===== src/rtl/exe_writeback.sv =====
// Execution-result writeback: merges ALU results and LSU load returns onto the
// single register-file write port, buffering colliding ALU results in a small FIFO.
`ifndef SCOREBOARD_SIZE_WIDTH
`define SCOREBOARD_SIZE_WIDTH 4
`endif

module exe_writeback #(
  parameter int SID_WIDTH = `SCOREBOARD_SIZE_WIDTH,
  parameter int DEPTH     = 4,
  parameter int CNT_W     = 3
) (
  input  logic                 clk,
  input  logic                 rst_n,
  input  logic                 alu_exe_valid_i,
  input  logic [SID_WIDTH-1:0] alu_sid_i,
  input  logic [4:0]           alu_exe_rd_i,
  input  logic [63:0]          alu_exe_rd_value_i,
  input  logic                 lsu_wb_valid_i,
  input  logic [SID_WIDTH-1:0] lsu_sid_i,
  input  logic [4:0]           lsu_rd_i,
  input  logic [63:0]          lsu_rd_value_i,
  output logic                 rf_wen_o,
  output logic [4:0]           rf_waddr_o,
  output logic [63:0]          rf_wdata_o,
  output logic                 sb_release_valid_o,
  output logic [SID_WIDTH-1:0] sb_release_sid_o,
  output logic                 alu_stall_o,
  output logic [CNT_W-1:0]     fifo_count_o,
  output logic                 ovf_err_o
);

  localparam int PW = $clog2(DEPTH);
  localparam int EW = SID_WIDTH + 5 + 64;

  // Handshake: both producers present single-cycle valid pulses with no ready;
  // the only flow control is alu_stall_o, which the ALU issue stage must honour.

  logic [EW-1:0]    mem [DEPTH];
  logic [PW-1:0]    wptr, rptr;
  logic [CNT_W-1:0] count;

  logic           fifo_empty, fifo_full;
  logic           pop, push, push_ok, drop;
  logic           sel_valid;
  logic [EW-1:0]  sel_entry;
  logic [EW-1:0]  alu_entry;

  assign fifo_empty = (count == '0);
  assign fifo_full  = (count == CNT_W'(DEPTH));
  assign alu_entry  = {alu_sid_i, alu_exe_rd_i, alu_exe_rd_value_i};

  always_comb begin
    pop       = 1'b0;
    push      = 1'b0;
    sel_valid = 1'b0;
    sel_entry = '0;
    if (lsu_wb_valid_i) begin
      sel_valid = 1'b1;
      sel_entry = {lsu_sid_i, lsu_rd_i, lsu_rd_value_i};
      push      = alu_exe_valid_i;
    end else if (!fifo_empty) begin
      sel_valid = 1'b1;
      sel_entry = mem[rptr];
      pop       = 1'b1;
      push      = alu_exe_valid_i;
    end else if (alu_exe_valid_i) begin
      sel_valid = 1'b1;
      sel_entry = alu_entry;
    end
    // A pop in the same cycle frees the slot, so a full FIFO still accepts the push.
    push_ok = push && (!fifo_full || pop);
    drop    = push && fifo_full && !pop;
  end

  always_ff @(posedge clk) begin
    if (push_ok) mem[wptr] <= alu_entry;
  end

  always_ff @(posedge clk or negedge rst_n) begin
    if (!rst_n) begin
      wptr      <= '0;
      rptr      <= '0;
      count     <= '0;
      ovf_err_o <= 1'b0;
    end else begin
      if (push_ok) wptr <= wptr + PW'(1);
      if (pop)     rptr <= rptr + PW'(1);
      if (push_ok && !pop)      count <= count + CNT_W'(1);
      else if (!push_ok && pop) count <= count - CNT_W'(1);
      if (drop) ovf_err_o <= 1'b1;
    end
  end

  always_ff @(posedge clk or negedge rst_n) begin
    if (!rst_n) begin
      rf_wen_o           <= 1'b0;
      rf_waddr_o         <= '0;
      rf_wdata_o         <= '0;
      sb_release_valid_o <= 1'b0;
      sb_release_sid_o   <= '0;
    end else begin
      rf_wen_o           <= 1'b0;
      sb_release_valid_o <= 1'b0;
      if (sel_valid) begin
        sb_release_valid_o <= 1'b1;
        {sb_release_sid_o, rf_waddr_o, rf_wdata_o} <= sel_entry;
        rf_wen_o <= (sel_entry[68:64] != 5'd0);
      end
    end
  end

  // Two-slot margin: one result already in flight plus the one arriving this cycle.
  assign alu_stall_o  = (count >= CNT_W'(DEPTH - 2));
  assign fifo_count_o = count;

endmodule

===== config.mk =====
export PLATFORM = asap7
export DESIGN_NAME = exe_writeback
export DESIGN_NICKNAME = d
export VERILOG_FILES = /design/src/rtl/exe_writeback.sv
export SDC_FILE = /design/constraint.sdc
export NUM_CORES = 1
export LEC_CHECK = 0
export BUFFER_PORTS_ARGS = -buffer_cell BUFx4_ASAP7_75t_R
export CORE_MARGIN = 1.5
export CORE_UTILIZATION = 64
export CORNER = BC
export CTS_CLUSTER_DIAMETER = 50
export CTS_CLUSTER_SIZE = 20
export DETAILED_ROUTE_END_ITERATION = 8
export GPL_TIMING_DRIVEN = 0
export PLACE_DENSITY_LB_ADDON = 0.1
export SYNTH_ARGS = -nofsm -noshare
export SYNTH_HDL_FRONTEND = slang
export SYNTH_SLANG_ARGS = --single-unit

===== constraint.sdc =====
# times in ps, capacitances in fF
create_clock -name clk -period 455 [get_ports clk]
set_input_delay 22.75 -clock clk [delete_from_list [all_inputs] [get_ports clk]]
set_output_delay 22.75 -clock clk [all_outputs]
set_load 2 [all_outputs]

==> metrics.yaml, run 1 <==
status: "finished, final reports clean"
port_buffers: 227
async_flop_share_pct: 22.1
skew_ps: 6.98
grt_setup_unrepaired: "no"
io_pins: 230
ys_ff_latch: 375
whs_ps: 3.72
htree_levels: 1
cp-end-kind: "flop"
yosysTopAreaCell: "DFFHQNx1"
p_per_area_nw_per_um2: 21800
max_clock_freq_ghz: 4.14
cts_resized: 0
rr_worst_depth: 8
layout.nets: 3047
netlist_instances: 2048
yosysTopAreaCellShare_pct: 32.7
grt_pass1_vias: 21100
synth_fa_ha_area_share_pct: 0
final_antenna_net_count: 0
syn_avg_cell_area_um2: 0.127
cts_sinks: 375
grt_max_degree: 45
crit_path_max_fanout: 10
crit_type: "reg2reg"
synthFlopType: "DFFHQNx1"
p_leak_nw: 198
maxCapViolCount: 0
die_y_um: 23.2
synth-seq-area-share_pct: 44.8
synth-compound-area-share_pct: 22.9
multi_input_area_um2: 119
rows: 74
cts_buffers: 22
synthesis.area_um2: 260
stdcell_count: 3059
drcViolationCount: 0
final_cell_mix: "BUFx2, AO21x1, DFFHQNx1, BUFx4, INVx1"
cp-start-kind: "flop"
reg2reg_from: "fifo_count_o[0]"
final_util_pct: 83.0
worstHoldStart: "alu_sid_i[0]"
ys_types: 29
fp.dieArea_um2: 536
syn2layout_area_growth_pct: 28.4
final_area_um2: 334
overflow: 0
synthTopCellsByArea: "DFFHQNx1, AO21x1, DFFASRHQNx1"
maxSlewViolCount: 0
firstDrtPassIters: 5
hold_viol: 0
clock_latency_ps: 76
fillers: 1738
post-route-min-period_ps: 242
cp.required_ps: 523
viasPerCell: 7.36
core_area_um2: 402
ir_drop_mv: 6.74
final_common_cell: "BUFx2"
initial_core_util_pct: 64.7
cts_tree: "done"
synth_comb_area_leader: "compound AO/OA/AOI/OAI gates"
m3_length_um: 3670
wl_um: 7210
grtUsageTotal_pct: 15.7
synthXorXnorAreaFrac_pct: 0.314
synth-simple-area-share_pct: 22.3
reg2reg_setup_slack_ps: 213
antenna_cells_inserted: 0
cts.reportedPaths.clkPinSlew_ps: 20
worstPathArrival_ps: 309
tns_ps: 0
hpwlAfterDp_um: 4520
setup_viol: 0
r2r-end: "rf_wdata_o[15]"
slew_headroom_pct: 49.0
m2Wirelength_um: 2300
num_vias: 22500
avgRoutedWirePerCell_um: 2.36
drive_gt1_share_pct: 40.8
root_buffer: "BUFx4"
clockBufferDepth: 3
min_path_cells: 5
dp.cells: 2505
die_w_um: 23.2
hold_end: "mem[0][69]"
worst_pin_slew_ps: 163
place_congestion: 0.570
synth_warnings: 1
dr_wl_m4_um: 1040
min_path_type: "in2reg"
seqCellArea_um2: 117
drt-initial-drc-count: 581
place_area_um2: 291
min_period_over_period_pct: 53.1
grt_pass1_wl_um: 11000
## routing by layer
layer	part of all wire [%]	global-route usage [%]
M3	51	34.2
M5	2.8	2.47
M7	0	0
M6	0	0
M4	14	3.39
M2	32	35.9
## sequential cells by signal, summed over array words and instances (netlist names)
signal              cells
fifo_count_o            3
mem                   292
ovf_err_o               1
rf_waddr_o              5
rf_wdata_o             64
rf_wen_o                1
rptr                    2
sb_release_sid_o        4
sb_release_valid_o      1
wptr                    2
## final cells by class
type,count,area share [%]
inverter,229,3.01
clock buffer,38,1.58
sequential,375,34.9
tie,83,1.09
buffer,170,4.44
multi-input combinational,1273,35.5
timing repair buffer,743,18.2
tap,148,1.29
## worst max path at each step
stage | endpoint | cells after the start | from | slack, ps
floorplan | mem[1][35] | 8 | fifo_count_o[2] | 261
global placement | sb_release_sid_o[3] | 7 | fifo_count_o[0] | 239
detailed placement | rf_wdata_o[20] | 7 | fifo_count_o[0] | 237
CTS | rf_wdata_o[20] | 8 | fifo_count_o[0] | 219
global route | rf_wdata_o[20] | 8 | fifo_count_o[0] | 209
finish | rf_wdata_o[15] | 8 | fifo_count_o[0] | 213
## where the power goes
part	total (mW)	internal [mW]	switching [mW]
Clock	0.674	0.284	0.390
Sequential	2.76	2.33	0.431
Combinational	3.85	2.09	1.75
Total	7.28	4.71	2.58
## kinds of logic after synthesis
| kind of cell | count (synthesis) |
|---|---|
| other | 1 |
| flip-flops | 375 |
| XOR/XNOR | 5 |
| AND/OR/NAND/NOR | 663 |
| AO/OA/AOI/OAI | 605 |
| buffers and inverters | 399 |
## per-stage QoR
step                      power (mW)  worst slack (ps)
final                           7.28               213
after global routing            7.47               209
after CTS                       7.20               219
after detailed placement        6.23               237
after global placement          6.18               239
after floorplan                 5.58               261
## Yosys cell counts (all sizes together) (3+ instances only)
master	instances
AND2	3
AO32	4
AND3	77
OAI21	4
BUF	170
OR4	4
OA211	211
DFFHQN	292
AO21	374
NOR2	223
OA21	9
OR2	7
DFFASRHQN	83
XNOR2	5
INV	229
NAND2	214
OR3	134
## critical path: stages, from the launching register on
cell and delay (ps):
DFFASRHQNx1 43, BUFx4f 20, AND3x1 19, BUFx2 28, BUFx2 32, OR3x1 27
AO21x1 16, OA211x2 26, BUFx2 15
## timing repair
action,4_1_cts,5_1_grt
setup buffers,0,0
hold endpoints to repair,454,5
hold buffers,509,7
(Power assumes the default switching activity.)
==> inputs of run 2 (changes only) <==
--- a/config.mk
+++ b/config.mk
@@ -7,7 +7,7 @@
 export LEC_CHECK = 0
 export BUFFER_PORTS_ARGS = -buffer_cell BUFx4_ASAP7_75t_R
 export CORE_MARGIN = 1.5
-export CORE_UTILIZATION = 64
+export CORE_UTILIZATION = 59
 export CORNER = BC
 export CTS_CLUSTER_DIAMETER = 50
 export CTS_CLUSTER_SIZE = 20
==> constraint.sdc (replaced) <==
# times in ps, capacitances in fF
create_clock -name clk -period 228 [get_ports clk]
set_input_delay 11.4 -clock clk [delete_from_list [all_inputs] [get_ports clk]]
set_output_delay 11.4 -clock clk [all_outputs]
set_load 2 [all_outputs]
==> run 2 against run 1 <==
Cell count grew 5.0%. Total power grew 97%. Clock power grew 100%. Core utilization shrank 3.8 points. Largest cell class unchanged. Fmax grew 5.7%. Via count grew 3.4%. Combinational power grew 95%. The flow now finishes with violations (setup timing). Clock-buffer cell count grew 1. Critical endpoint is now rf_wdata_o[12]. Setup slack lost 210 ps.
==> metrics.yaml, run 2 (synthesis gave the netlist of run 1 again) <==
fin_ws_ps: -0.845  # was 213 ps
num_vias: 23300  # was 22.5k
clock_latency_ps: 76  # about the same
overflow: 0  # unchanged
cts_sinks: 375  # unchanged
top_register: "mem"  # unchanged
final_antenna_net_count: 0  # unchanged
slew_headroom_pct: 42.7  # was 49.0%
viasPerCell: 7.25  # was 7.36
drive_gt1_share_pct: 43.6  # was 40.8%
reg2reg_setup_slack_ps: -0.8  # was 213 ps
initial_core_util_pct: 59.7  # was 64.7%
p_per_area_nw_per_um2: 41700  # was 21,800 nW/µm²
post-route-min-period_ps: 229  # was 242 ps
final_common_cell: "BUFx2"  # unchanged
maxSlewViolCount: 0  # unchanged
r2r-end: "rf_wdata_o[12]"  # was rf_wdata_o[15]
hold_end: "rf_waddr_o[2]"  # was mem[0][69]
reg_top3: "mem (292), rf_wdata_o (64), rf_waddr_o (5)"  # unchanged
wl_um: 7380  # was 7210 µm
largest_reg_flops: 292  # unchanged
grt_pass1_wl_um: 10800  # was 11,000 µm
violations: "setup timing"
final_cell_mix: "BUFx2, AO21x1, DFFHQNx1, BUFx4, INVx1"  # unchanged
io_pins: 230  # unchanged
place_congestion: 0.578  # was 0.570
layout.nets: 3192  # was 3,047
reg2reg_from: "fifo_count_o[0]"  # unchanged
cts_buffers: 22  # unchanged
place_ws_ps: 11.5  # was 237 ps
grtUsageTotal_pct: 14.1  # was 15.7%
setup_viol: 1  # was 0
clockBufferDepth: 3  # unchanged
worst_pin_slew_ps: 183  # was 163 ps
cts_tree: "done"  # unchanged
hpwlAfterDp_um: 4550  # was 4520 µm
ir_drop_mv: 13.5  # was 6.74 mV
antenna_cells_inserted: 0  # unchanged
hold_viol: 0  # unchanged
die_w_um: 24.0  # was 23.2 µm
htree_levels: 1  # unchanged
grt_max_degree: 84  # was 45
final_area_um2: 345  # was 334 µm²
firstDrtPassIters: 4  # was 5
grt_pass1_vias: 20400  # was 21.1k
drt-initial-drc-count: 560  # was 581
cp-start-kind: "flop"  # unchanged
worstHoldStart: "lsu_rd_i[2]"  # was alu_sid_i[0]
place_area_um2: 291  # about the same
min_period_over_period_pct: 100  # was 53.1%
worstPathArrival_ps: 290  # was 309 ps
min_path_cells: 6  # was 5
rr_worst_depth: 7  # was 8
rows: 77  # was 74
cp.required_ps: 289  # was 523 ps
syn2layout_area_growth_pct: 32.7  # was 28.4%
crit_top_cell: "BUFx2"  # unchanged
maxCapViolCount: 0  # unchanged
cp-end-kind: "flop"  # unchanged
path_cells: "BUFx4f > AND3x1 > AND2x2 > BUFx2 > BUFx2 > NAND2x1 > OA211x2"  # was BUFx4f > AND3x1 > BUFx2 > BUFx2 > OR3x1 > AO21x1 > OA211x2 > BUFx2
slowest_stage: "DFFASRHQNx1"  # unchanged
fp.dieArea_um2: 576  # was 536 µm²
max_clock_freq_ghz: 4.37  # was 4.14 GHz
port_buffers: 227  # unchanged
skew_ps: 6.74  # was 6.98 ps
slowest_delay_ps: 43  # about the same
whs_ps: 5.25  # was 3.72 ps
die_y_um: 24.0  # was 23.2 µm
finalPower_mw: 14.4  # was 7.28 mW
p_leak_nw: 205  # was 198 nW
crit_path_max_fanout: 10  # unchanged
grt_setup_unrepaired: "yes"  # was no
avgRoutedWirePerCell_um: 2.30  # was 2.36 µm
fillers: 1984  # was 1,738
cts.reportedPaths.clkPinSlew_ps: 19  # was 20 ps
min_path_type: "in2reg"  # unchanged
root_buffer: "BUFx4"  # unchanged
crit_type: "reg2reg"  # unchanged
core_area_um2: 436  # was 402 µm²
drcViolationCount: 0  # unchanged
status: "complete, but fails checks"  # was finished, final reports clean
==> run 2: changes by cell type in the layout (fill, tap and decap cells not counted), sizes merged <==
cell,delta
BUF,+146
==> run 2: stage by stage <==
stage | utilization [%] | TNS (ps) | std cells
floorplan | - | 0 | 2130
global placement | 66.9 | 0 | 2511
detailed placement | 66.9 | 0 | 2511
CTS | 76.7 | 0 | 3063
global route | 79.3 | -15.9 | 3211
finish | 79.3 | -0.845 | 3211
==> run 2: area by class of cell <==
class	instances	area [µm²]	area share (%)
multi-input combinational	1273	119	34.4
sequential	375	117	33.8
timing repair buffer	889	71.7	20.8
buffer	169	14.8	4.29
inverter	229	10.1	2.91
clock buffer	39	5.34	1.55
tap	154	4.49	1.30
tie	83	3.63	1.05
==> run 2: worst max-delay path, delay by kind of cell, from the launching register on <==
family / cells / cell delay (ps)
flops: 1 / 43
buf+inv: 3 / 87
compound gates: 1 / 22
simple gates: 3 / 53
==> run 2: repair_timing <==
| item | CTS | global route |
|---|---|---|
| setup buffers | 0 | 6 |
| setup endpoints to repair | 0 | 40 |
| hold endpoints to repair | 455 | 73 |
| hold buffers | 513 | 143 |
==> run 2: report_power, final <==
part	total [mW]	switching, mW	internal (mW)
Combinational	7.52	3.44	4.08
Sequential	5.50	0.852	4.65
Clock	1.36	0.786	0.571
Total	14.4	5.08	9.30
==> run 2: per-layer routing <==
metal  vias up  GRT usage, %  routed length (µm)
M3        1978          29.4                3710
M7           -             0                   0
M6           0             0                   0
M2       12400          33.8                2540
M5           0          2.22                 202
M4         198          2.96                 929
M1        8710             -                   -
==> run 2: worst max path at each step <==
stage,start,endpoint,slack [ps]
after CTS,fifo_count_o[1],rf_wdata_o[0],4
final,fifo_count_o[0],rf_wdata_o[12],-0.8
after global placement,fifo_count_o[0],sb_release_sid_o[3],12
after floorplan,fifo_count_o[2],mem[1][35],34
after global routing,fifo_count_o[0],rf_wdata_o[13],-4
after detailed placement,fifo_count_o[2],sb_release_sid_o[3],12
